## config.mk

```make
export PLATFORM = ihp-sg13g2
export DESIGN_NAME = aqp_esp_uart_rx
export DESIGN_NICKNAME = d
export VERILOG_FILES = /design/src/rtl/aqp_esp_uart_rx.sv
export SDC_FILE = /design/constraint.sdc
export NUM_CORES = 1
export LEC_CHECK = 0
export BUFFER_PORTS_ARGS = -buffer_cell sg13g2_buf_2
export CAP_MARGIN = 20
export CORE_MARGIN = 30
export CORE_UTILIZATION = 51
export CTS_CLUSTER_SIZE = 6
export DETAILED_ROUTE_END_ITERATION = 10
export GPL_ROUTABILITY_DRIVEN = 0
export PLACE_DENSITY_LB_ADDON = 0.2
export SETUP_SLACK_MARGIN = 0.1
export SYNTH_ARGS = -nofsm -noshare
export SYNTH_HDL_FRONTEND = slang
export SYNTH_SLANG_ARGS = --single-unit
export TNS_END_PERCENT = 10
```

## constraint.sdc

```tcl
create_clock -name clk -period 1 [get_ports clk]
set_input_delay 0.1 -clock clk [delete_from_list [all_inputs] [get_ports clk]]
set_output_delay 0.1 -clock clk [all_outputs]
set_load 0.1 [all_outputs]
```

## src/rtl/aqp_esp_uart_rx.sv

```systemverilog
// ESP32 link UART receiver: 8N1 deframer feeding the RX FIFO,
// with RTS flow control driven from the FIFO almost-full flag.
module aqp_esp_uart_rx #(
   parameter int CLKS_PER_BIT = 16
) (
   input  logic       clk,
   input  logic       rst,
   input  logic       uart_rxd,
   output logic       uart_rts_n,
   output logic [7:0] fifo_wrdata,
   output logic       fifo_wr_en,
   input  logic       fifo_full,
   input  logic       fifo_almost_full,
   output logic       framing_err,
   output logic       overflow,
   output logic       busy
);

   if (CLKS_PER_BIT < 4) begin : g_bad_cfg
      $error("CLKS_PER_BIT must be >= 4");
   end

   localparam int TW = $clog2(CLKS_PER_BIT);
   localparam logic [TW-1:0] T_FULL = TW'(CLKS_PER_BIT - 1);
   localparam logic [TW-1:0] T_HALF = TW'(CLKS_PER_BIT / 2 - 1);
   localparam logic [TW-1:0] T_ONE  = TW'(1);

   typedef enum logic [2:0] {
      WAIT_IDLE,
      IDLE,
      START,
      DATA,
      STOP
   } state_t;

   state_t        state;
   logic [1:0]    sync;
   logic [1:0]    armed;
   logic          rxd_s;
   logic [TW-1:0] timer;
   logic [2:0]    bitcnt;
   logic [7:0]    shreg;
   logic          tick;

   assign rxd_s = sync[1];
   assign tick  = (timer == '0);

   // armed holds off WAIT_IDLE until the synchroniser shows the real line
   always_ff @(posedge clk or posedge rst) begin
      if (rst) begin
         sync       <= 2'b11;
         armed      <= 2'b00;
         uart_rts_n <= 1'b1;
      end else begin
         sync       <= {sync[0], uart_rxd};
         armed      <= {armed[0], 1'b1};
         uart_rts_n <= fifo_almost_full;
      end
   end

   always_ff @(posedge clk or posedge rst) begin
      if (rst) begin
         state       <= WAIT_IDLE;
         timer       <= '0;
         bitcnt      <= '0;
         shreg       <= '0;
         fifo_wrdata <= '0;
         fifo_wr_en  <= 1'b0;
         framing_err <= 1'b0;
         overflow    <= 1'b0;
         busy        <= 1'b0;
      end else begin
         fifo_wr_en  <= 1'b0;
         framing_err <= 1'b0;
         overflow    <= 1'b0;
         if (busy && !tick)
            timer <= timer - T_ONE;
         case (state)
            WAIT_IDLE: begin
               if (armed[1] && rxd_s)
                  state <= IDLE;
            end
            IDLE: begin
               if (!rxd_s) begin
                  state <= START;
                  timer <= T_HALF;
                  busy  <= 1'b1;
               end
            end
            START: begin
               if (tick) begin
                  if (!rxd_s) begin
                     state  <= DATA;
                     timer  <= T_FULL;
                     bitcnt <= '0;
                  end else begin
                     state <= IDLE;
                     busy  <= 1'b0;
                  end
               end
            end
            DATA: begin
               if (tick) begin
                  shreg <= {rxd_s, shreg[7:1]};
                  timer <= T_FULL;
                  if (bitcnt == 3'd7)
                     state <= STOP;
                  else
                     bitcnt <= bitcnt + 3'd1;
               end
            end
            STOP: begin
               if (tick) begin
                  busy <= 1'b0;
                  if (rxd_s) begin
                     state <= IDLE;
                     if (fifo_full) begin
                        overflow <= 1'b1;
                     end else begin
                        fifo_wrdata <= shreg;
                        fifo_wr_en  <= 1'b1;
                     end
                  end else begin
                     framing_err <= 1'b1;
                     state       <= WAIT_IDLE;
                  end
               end
            end
            default: begin
               state <= WAIT_IDLE;
               busy  <= 1'b0;
            end
         endcase
      end
   end

endmodule
```

==> run_results.csv, run 1 <==
group,metric,value,unit
sta,finalHoldViolCount,0,
critical_path,cpPeakStageDelay,0.26,ns
min_path,min_from,"fifo_full",
clock_tree,clock_latency,0.22,ns
sta,drv_fanout,0,
clock_tree,cts_num_sinks,35,
global_route,antenna_found_initial,0,
min_path,hold_depth,3,
power,power_frac_comb,17.6,%
clock_tree,h-tree-depth,3,
global_route,grt_overflow,0,
critical_path,cp_slowest_cell,"or4_1",
min_path,whs_endpoint,"overflow",
detailed_routing,metal4_length,66,um
clock_tree,cts-buffers-inserted,9,
detailed_routing,drc,0,
detailed_routing,first_pass_iters,4,
placed_design,post-dp-hpwl,3.48,mm
critical_path,critPathRequiredTime,1.09,ns
sta,period_share,104,%
finish,area_growth,21.5,%
sta,fmax,0.958,GHz
status,outcome,"finished with violations",
finish,fin_nets,198,
critical_path,r2r-start,"timer[0]",
synthesis,synth_nets,139,
detailed_routing,num_vias,1147,
detailed_routing,wire_per_inst,24.0,um
sta,setup_ws,-0.0442,ns
finish,multi_input_area,969,um^2
synthesis,synthCells,134,
detailed_routing,route.metal3.wl,2.11,mm
synthesis,ys_types,27,
finish,register_area,1730,um^2
floorplanning,die_w,134,um
floorplanning,coreArea,5310,um^2
critical_path,crit_arrival,1.14,ns
finish,antenna_cells,0,
synthesis,synth.avg_cell_area,21.0,um^2
synthesis,ys_seq_area_share,61.0,%
critical_path,cp_max_fo,3,
sta,worst_pin_slew,0.223,ns
global_route,grt_max_degree,9,
critical_path,critPathCaptureType,"flop",
synthesis,synth_area,2810,um^2
sta,slew_viol_final,0,
finish,stdcell_area,3420,um^2
power,p_per_area,1060,nW/um^2
power,p_int,0.00284,W
power,seq_power_share,63.4,%
flow_run,drv_cap,0,
clock_tree,root_buffer,"buf_4",
clock_tree,tritoncts,"built",
power,p_switching,0.000793,W
synthesis,yosysWarnings,1,
critical_path,reg2reg_slack,-0.04,ns
floorplanning,rows,19,
min_path,min_path_type,"input port to flop",
floorplanning,nWellTaps,0,
clock_tree,path_clk_slew,0.04,ns
power,switching_share,21.8,%
global_route,grt_pass1_wl,7.45,mm
detailed_routing,wl,4.72,mm
floorplanning,io_pins,18,
critical_path,reg2regPathDepth,4,
placed_design,io_buffer_count,17,
sta,relSlewSlack,91.1,%
global_route,track_usage,3.82,%
sta,whs,0.0617,ns
finish,drive_gt1_share,26.4,%
floorplanning,die_y,134,um
power,peakVddDrop,0.00579,V
power,p_clk_share,19.0,%
detailed_routing,drtIter0Drc,48,
sta,rsz0062_at_grt,"yes",
critical_path,crit_chain,"or4_1, nor4_2, nand3_1, a22oi_1",
critical_path,critPathKind,"flop to flop",
detailed_routing,avgViaCountPerCell,5.82,
detailed_routing,final_antenna_net_count,0,
finish,fillers,260,
sta,fin_worst_skew,0.00405,ns
status,violations,"negative setup slack",
power,p_leak,139,nW
floorplanning,initial_core_util,53.0,%
clock_tree,cts_buffer_depth,2,
global_route,grt_pass1_vias,1220,
critical_path,startpoint_type,"flop",
detailed_routing,metal2Wirelength,2.54,mm
placed_design,postPlaceCellArea,3100,um^2
critical_path,reg2reg_to,"bitcnt[2]",
sta,setup_viol,10,
floorplanning,die_area,18000,um^2
sta,post-route-min-period,1.04,ns
synthesis,ys_seq_elements,35,
-- area by class of cell --
class                      instances  area share, %
inverter                          11           1.75
tie                                1          0.212
clock inverter                     5          0.797
clock buffer                      10           4.04
sequential                        35           50.5
multi-input combinational         81           28.4
timing repair buffer              54           14.3
-- cell usage after synthesis --
cell type	n	area, um^2
dfrbpq_1	35	1710
nor4_1	3	32.7
nor2b_1	4	36.3
or2_1	1	9.07
nor3_1	2	18.1
nand3_1	10	90.7
inv_1	11	59.9
or4_1	1	14.5
nand2b_1	3	27.2
nand3b_1	2	25.4
or2_2	1	10.9
a22oi_1	2	21.7
nor2_1	7	50.8
or3_2	2	29.0
a21oi_1	6	54.4
buf_1	1	7.26
nor4_2	2	43.5
tiehi	1	7.26
buf_8	2	47.2
a21o_1	2	25.4
o21ai_1	10	90.7
buf_4	3	43.5
and3_1	1	12.7
or4_2	1	16.3
a221oi_1	1	14.5
mux2_1	15	272
nand2_1	5	36.3
-- routing by layer --
metal / part of all wire, % / track usage (%)
Metal2: 54 / 9.59
Metal3: 45 / 6.07
Metal4: 1.4 / 0
Metal5: 0 / 0
-- cells in the final DEF, fill, tap and decap left out, types with 2 or more instances in the layout --
cell type,Yosys,routed
nand3_1,10,10
dfrbpq_2,0,6
nor3_1,2,2
dfrbpq_1,35,29
a22oi_1,2,2
buf_4,3,10
buf_1,1,28
nor2_2,0,2
or3_2,2,2
nand2b_1,3,3
dlygate4sd3_1,0,2
buf_8,2,2
a21oi_1,6,6
nand3b_1,2,2
nand2_1,5,5
inv_1,11,16
buf_2,0,22
nor2_1,7,5
mux2_1,15,15
nor2b_2,0,2
a21o_1,2,2
nor2b_1,4,2
o21ai_1,10,10
nor4_2,2,4
-- critical path, delay by kind of cell (launching register included) --
family / cells / cell delay, ns
and+or+nand+nor: 3 / 0.62
DFF: 1 / 0.19
AOI/OAI and AO/OA: 1 / 0.10
-- metrics by stage --
stage	power [W]	setup WS [ns]	cells	setup TNS, ns	utilization [%]
2_1_floorplan	0.00277	0.0245	134	0	-
3_3_place_gp	0.00286	0.0169	172	0	58.3
3_5_place_dp	0.00290	-0.0389	172	-0.201	58.3
4_1_cts	0.00364	-0.0515	197	-0.213	63.7
5_1_grt	0.00379	-0.115	197	-1.29	64.4
6_report	0.00364	-0.0442	197	-0.0879	64.4
-- power groups by stage --
stage / logic, W / clock network, W / registers (W)
2_1_floorplan: 0.000463 / 0 / 0.00231
3_3_place_gp: 0.000550 / 0 / 0.00231
3_5_place_dp: 0.000572 / 0 / 0.00233
4_1_cts: 0.000623 / 0.000705 / 0.00231
5_1_grt: 0.000705 / 0.000756 / 0.00233
6_report: 0.000640 / 0.000690 / 0.00231
-- cells by family after synthesis --
logic type | Yosys count | synth area share, %
compound gates | 21 | 7.35
buf+inv | 17 | 5.61
flops | 35 | 61.0
mux | 15 | 9.68
other cells | 1 | 0.258
simple gates | 45 | 16.1
-- repair_timing --
item | 4_1_cts | 5_1_grt
cloned | 0 | 0
endpoints found under the setup margin | 25 | 30
gates resized for setup | 9 | 5
hold buffers | 2 | 0
hold endpoints to repair | 2 | 0
setup buffers | 8 | 0
pin swaps | 9 | 8
-- sequential cells by signal (all words and copies together) (netlist names), 2 cells and up --
signal and cells:
sync 2, state 3, shreg 8, armed 2, timer 4, bitcnt 3
fifo_wrdata 8
-- worst max-delay path by stage --
stage              from   endpoint  slack, ns  cells after the start
2_1_floorplan  timer[1]  bitcnt[2]       0.02                      5
3_3_place_gp   timer[3]  bitcnt[2]       0.02                      4
3_5_place_dp   timer[0]  bitcnt[2]      -0.04                      4
4_1_cts        timer[3]  bitcnt[2]      -0.05                      4
5_1_grt        timer[0]  bitcnt[2]      -0.12                      4
6_report       timer[0]  bitcnt[2]      -0.04                      4
(Power assumes the default switching activity.)
==> run 2, diff against run 1 <==
--- a/config.mk
+++ b/config.mk
@@ -5,6 +5,7 @@
 export SDC_FILE = /design/constraint.sdc
 export NUM_CORES = 1
 export LEC_CHECK = 0
+export ABC_AREA = 1
 export BUFFER_PORTS_ARGS = -buffer_cell sg13g2_buf_2
 export CAP_MARGIN = 20
 export CORE_MARGIN = 30
@@ -14,6 +15,7 @@
 export GPL_ROUTABILITY_DRIVEN = 0
 export PLACE_DENSITY_LB_ADDON = 0.2
 export SETUP_SLACK_MARGIN = 0.1
+export SKIP_CTS_REPAIR_TIMING = 1
 export SYNTH_ARGS = -nofsm -noshare
 export SYNTH_HDL_FRONTEND = slang
 export SYNTH_SLANG_ARGS = --single-unit
==> run_results.csv, run 2 <==
group,metric,value,unit
detailed_routing,metal2Wirelength,2.37,mm
critical_path,cp_max_fo,5,
finish,stdcell_area,3360,um^2
critical_path,crit_arrival,1.15,ns
sta,setup_viol,19,
floorplanning,die_area,17700,um^2
synthesis,synth_area_leaders,"dfrbpq_1 (63%), nand2_1 (7.0%), o21ai_1 (5.4%)",
critical_path,cp_top_family,"buffers and inverters",
global_route,grt_pass1_wl,7.10,mm
finish,fillers,274,
sta,fin_worst_skew,0.00562,ns
synthesis,synth_common_cells,"dfrbpq_1 (35), nand2_1 (26), inv_1 (24), o21ai_1 (16), a21oi_1 (9)",
global_route,track_usage,3.63,%
min_path,whs_endpoint,"overflow",
min_path,min_path_type,"input port to flop",
power,peakVddDrop,0.0105,V
sta,drv_fanout,0,
detailed_routing,num_vias,1195,
critical_path,critPathCaptureType,"flop",
critical_path,reg2reg_slack,-0.05,ns
critical_path,crit_path_frequent_cell,"buf_1",
synthesis,yosysTopAreaCell,"dfrbpq_1",
placed_design,postPlaceCellArea,3100,um^2
sta,rsz0062_at_grt,"yes",
detailed_routing,final_antenna_net_count,0,
synthesis,synth_area,2710,um^2
clock_tree,clock_latency,0.22,ns
finish,final_common_cell,"dfrbpq_1",
placed_design,post-dp-hpwl,3.38,mm
critical_path,cpPeakStageDelay,0.20,ns
critical_path,critPathKind,"flop to flop",
finish,antenna_cells,0,
synthesis,ys_seq_area_share,63.2,%
power,p_per_area,1170,nW/um^2
synthesis,synth_most_common_cell,"dfrbpq_1",
detailed_routing,route.metal3.wl,1.97,mm
critical_path,reg2reg_to,"bitcnt[0]",
detailed_routing,drc,0,
finish,fin_nets,223,
sta,finalHoldViolCount,0,
detailed_routing,metal4_length,153,um
detailed_routing,drtIter0Drc,81,
sta,fmax,0.951,GHz
finish,fin_cells,221,
synthesis,synth.top_cell.area_share,63.2,%
sta,slew_viol_final,0,
flow_run,drv_cap,0,
sta,finalSetupTns,-0.463,ns
detailed_routing,wl,4.50,mm
status,violations,"negative setup slack",
clock_tree,cts-buffers-inserted,9,
power,p_leak,133,nW
global_route,antenna_found_initial,0,
synthesis,ys_seq_elements,35,
synthesis,yosysWarnings,1,
critical_path,reg2regPathDepth,7,
sta,period_share,105,%
floorplanning,die_w,133,um
finish,top_regs,"fifo_wrdata (8), shreg (8), timer (4)",
floorplanning,nWellTaps,0,
synthesis,ys_types,25,
global_route,grt_max_degree,9,
synthesis,synth_nets,158,
synthesis,synthFlopType,"dfrbpq_1",
floorplanning,rows,19,
floorplanning,initial_core_util,52.1,%
floorplanning,coreArea,5210,um^2
floorplanning,io_pins,18,
min_path,min_from,"fifo_full",
status,outcome,"finished with violations",
clock_tree,cts_num_sinks,35,
detailed_routing,wire_per_inst,20.3,um
clock_tree,root_buffer,"buf_4",
synthesis,synth.avg_cell_area,17.7,um^2
detailed_routing,avgViaCountPerCell,5.41,
sta,relSlewSlack,91.0,%
global_route,grt_pass1_vias,1179,
detailed_routing,first_pass_iters,4,
clock_tree,path_clk_slew,0.04,ns
critical_path,r2r-start,"state[0]",
min_path,hold_depth,2,
floorplanning,die_y,133,um
finish,final_cell_mix,"dfrbpq_1 (32), buf_1 (30), inv_1 (26)",
critical_path,critPathBufInv,3,
finish,area_growth,23.9,%
clock_tree,h-tree-depth,3,
sta,worst_pin_slew,0.226,ns
sta,setup_ws,-0.0517,ns
global_route,grt_overflow,0,
critical_path,critPathRequiredTime,1.10,ns
placed_design,io_buffer_count,17,
synthesis,synthCells,153,
sta,post-route-min-period,1.05,ns
critical_path,startpoint_type,"flop",
critical_path,cp_slowest_cell,"dfrbpq_1",
placed_design,place_inst,200,
clock_tree,cts_buffer_depth,2,
clock_tree,tritoncts,"built",
finish,drive_gt1_share,24.4,%
critical_path,crit_chain,"buf_1, nor3_1, nand2_1, a22oi_1, buf_2, buf_1, a21oi_1",
-- run 2: changes by cell type after synthesis, sizes merged, moves of 3 or more --
cell   change
a21oi      +4
buf        -3
inv       +15
mux2      -13
nand2     +22
nand3      -3
nor3       +3
nor4       -5
o21ai      +6
-- run 2: layer usage --
layer / track usage (%) / vias up / part of all wire (%)
Metal3: 6.09 / 29 / 44
Metal2: 8.73 / 516 / 53
Metal5: 0 / - / 0
Metal1: - / 650 / -
Metal4: 0 / 0 / 3.4
-- run 2: through the flow --
stage	hold WS [ns]	util, %	total power, W	worst slack (ns)
2_1_floorplan	0.151	-	0.00292	0.0314
3_3_place_gp	0.184	59.5	0.00317	-0.0142
3_5_place_dp	0.189	59.5	0.00322	-0.0630
4_1_cts	-0.0219	62.5	0.00389	-0.0793
5_1_grt	0.0288	64.6	0.00412	-0.156
6_report	0.0532	64.6	0.00392	-0.0517
-- run 2: cells by family after synthesis --
logic type             count (synthesis)  share of synthesized area [%]
buffers and inverters                 29                           6.89
flip-flops                            35                           63.2
XOR/XNOR                               2                           1.07
AND/OR/NAND/NOR                       54                           16.6
AO/OA/AOI/OAI                         30                           10.6
other                                  1                          0.268
multiplexers                           2                           1.34
-- run 2: worst max path at each step --
stage	to	cells past startpoint	from
global placement	bitcnt[0]	6	state[0]
CTS	bitcnt[0]	6	state[0]
floorplan	timer[0]	7	busy
detailed placement	bitcnt[0]	6	state[0]
finish	bitcnt[0]	7	state[0]
global route	bitcnt[2]	7	state[0]
-- run 2: layout make-up --
type | count | area, um^2 | area share [%]
tie | 1 | 7.26 | 0.216
clock inverter | 5 | 27.2 | 0.810
timing repair buffer | 57 | 492 | 14.6
sequential | 35 | 1720 | 51.2
inverter | 26 | 154 | 4.59
multi-input combinational | 88 | 829 | 24.7
clock buffer | 9 | 131 | 3.89
-- run 2: power breakdown --
part	total (W)	internal (W)	switching, W
registers	0.00236	0.00225	0.000114
logic	0.000896	0.000366	0.000530
clock network	0.000660	0.000344	0.000316
total	0.00392	0.00296	0.000960
==> run 3, diff against run 2 <==
--- a/config.mk
+++ b/config.mk
@@ -5,7 +5,6 @@
 export SDC_FILE = /design/constraint.sdc
 export NUM_CORES = 1
 export LEC_CHECK = 0
-export ABC_AREA = 1
 export BUFFER_PORTS_ARGS = -buffer_cell sg13g2_buf_2
 export CAP_MARGIN = 20
 export CORE_MARGIN = 30
==> run_results.csv, run 3 (synthesis gave the netlist of run 1 again) <==
group,metric,value,unit
sta,setup_ws,-0.0521,ns
critical_path,cp_max_fo,4,
sta,fin_worst_skew,0.00452,ns
critical_path,critPathBufInv,0,
critical_path,critPathCaptureType,"flop",
flow_run,drv_cap,0,
detailed_routing,route.metal3.wl,2.08,mm
clock_tree,root_buffer,"buf_4",
power,p_total,0.00361,W
power,p_leak,143,nW
sta,post-route-min-period,1.05,ns
sta,period_share,105,%
critical_path,reg2regPathDepth,4,
global_route,antenna_found_initial,0,
min_path,min_from,"fifo_full",
min_path,hold_depth,3,
detailed_routing,metal2Wirelength,2.60,mm
sta,setup_viol,4,
global_route,grt_max_degree,9,
clock_tree,path_clk_slew,0.04,ns
finish,drive_gt1_share,27.4,%
floorplanning,initial_core_util,53.0,%
critical_path,startpoint_type,"flop",
global_route,grt_pass1_wl,7.25,mm
detailed_routing,avgViaCountPerCell,5.89,
clock_tree,cts_buffer_depth,2,
critical_path,crit_chain,"or4_1, nor4_2, nand3_1, a22oi_1",
global_route,grt_pass1_vias,1171,
critical_path,reg2reg_slack,-0.05,ns
placed_design,io_buffer_count,17,
status,outcome,"finished with violations",
min_path,min_path_type,"input port to flop",
finish,stdcell_area,3350,um^2
detailed_routing,final_antenna_net_count,0,
finish,fin_nets,191,
sta,drv_fanout,0,
detailed_routing,num_vias,1119,
critical_path,crit_arrival,1.15,ns
sta,relSlewSlack,91.1,%
critical_path,cpPeakStageDelay,0.26,ns
clock_tree,clock_latency,0.22,ns
power,p_per_area,1080,nW/um^2
critical_path,cp_top_family,"simple AND/OR/NAND/NOR gates",
floorplanning,coreArea,5310,um^2
clock_tree,h-tree-depth,3,
detailed_routing,wl,4.72,mm
detailed_routing,metal4_length,44,um
finish,top_regs,"fifo_wrdata (8), shreg (8), timer (4)",
floorplanning,nWellTaps,0,
status,violations,"negative setup slack",
placed_design,post-dp-hpwl,3.48,mm
clock_tree,cts-buffers-inserted,9,
finish,antenna_cells,0,
clock_tree,cts_num_sinks,35,
sta,slew_viol_final,0,
floorplanning,rows,19,
floorplanning,io_pins,18,
clock_tree,tritoncts,"built",
sta,rsz0062_at_grt,"yes",
finish,utilization,63.2,%
sta,fmax,0.950,GHz
detailed_routing,drtIter0Drc,52,
global_route,track_usage,3.71,%
critical_path,cp_slowest_cell,"or4_1",
critical_path,critPathKind,"flop to flop",
floorplanning,die_y,134,um
detailed_routing,wire_per_inst,24.8,um
global_route,grt_overflow,0,
critical_path,reg2reg_to,"bitcnt[2]",
detailed_routing,drc,0,
min_path,whs_endpoint,"overflow",
floorplanning,die_area,18000,um^2
critical_path,critPathRequiredTime,1.09,ns
placed_design,postPlaceCellArea,3100,um^2
finish,area_growth,19.2,%
power,peakVddDrop,0.00643,V
finish,final_cell_mix,"dfrbpq_1 (31), buf_2 (25), buf_1 (19)",
sta,worst_pin_slew,0.224,ns
detailed_routing,first_pass_iters,4,
finish,final_common_cell,"dfrbpq_1",
sta,finalHoldViolCount,0,
critical_path,r2r-start,"timer[0]",
floorplanning,die_w,134,um
run 3: cell count changes in the layout (fill, tap and decap cells not counted), sizes merged, moves of 3 or more:
| cell | change |
|---|---|
| a21oi | -4 |
| nor3 | -3 |
| o21ai | -6 |
| nor4 | +5 |
| nand3 | +3 |
| mux2 | +13 |
| buf | -9 |
| nand2 | -22 |
| inv | -15 |
run 3: stage by stage:
stage          setup TNS [ns]  setup WS, ns  hold slack, ns  std cells
3_5_place_dp           -0.201       -0.0389           0.189        172
2_1_floorplan               0        0.0245           0.151        134
5_1_grt                -0.485        -0.120          0.0297        190
6_report              -0.0990       -0.0521          0.0471        190
3_3_place_gp                0        0.0169           0.184        172
4_1_cts                -0.381       -0.0614         -0.0155        187
run 3: power breakdown:
group	total, W	switching (W)	internal, W
logic	0.000610	0.000329	0.000281
clock network	0.000688	0.000333	0.000355
registers	0.00232	0.000128	0.00219
run 3: area by class of cell:
| class | instances | area, um^2 |
|---|---|---|
| timing repair buffer | 47 | 428 |
| clock inverter | 5 | 27.2 |
| multi-input combinational | 81 | 971 |
| inverter | 11 | 59.9 |
| fill | 265 | 1960 |
| clock buffer | 10 | 138 |
| sequential | 35 | 1720 |
| tie | 1 | 7.26 |
run 3: how the worst max path moves through the flow:
stage	depth (start not counted)	to	slack, ns	start
after floorplan	5	bitcnt[2]	0.02	timer[1]
after global placement	4	bitcnt[2]	0.02	timer[3]
after detailed placement	4	bitcnt[2]	-0.04	timer[0]
after CTS	4	bitcnt[2]	-0.06	timer[0]
after global routing	4	bitcnt[2]	-0.12	timer[0]
final	4	bitcnt[2]	-0.05	timer[0]
run 3: worst min-delay path, stage by stage:
cell	delay, ns
buf_2	0.07
inv_1	0.03
nor2_1	0.04
run 3: routing by layer:
layer   up-vias  part of all wire [%]  global-route usage (%)
Metal1      606                     -                       -
Metal2      501                    55                    9.31
Metal3       12                    44                    5.89
Metal4        0                  0.93                       0
Metal5        -                     0                       0
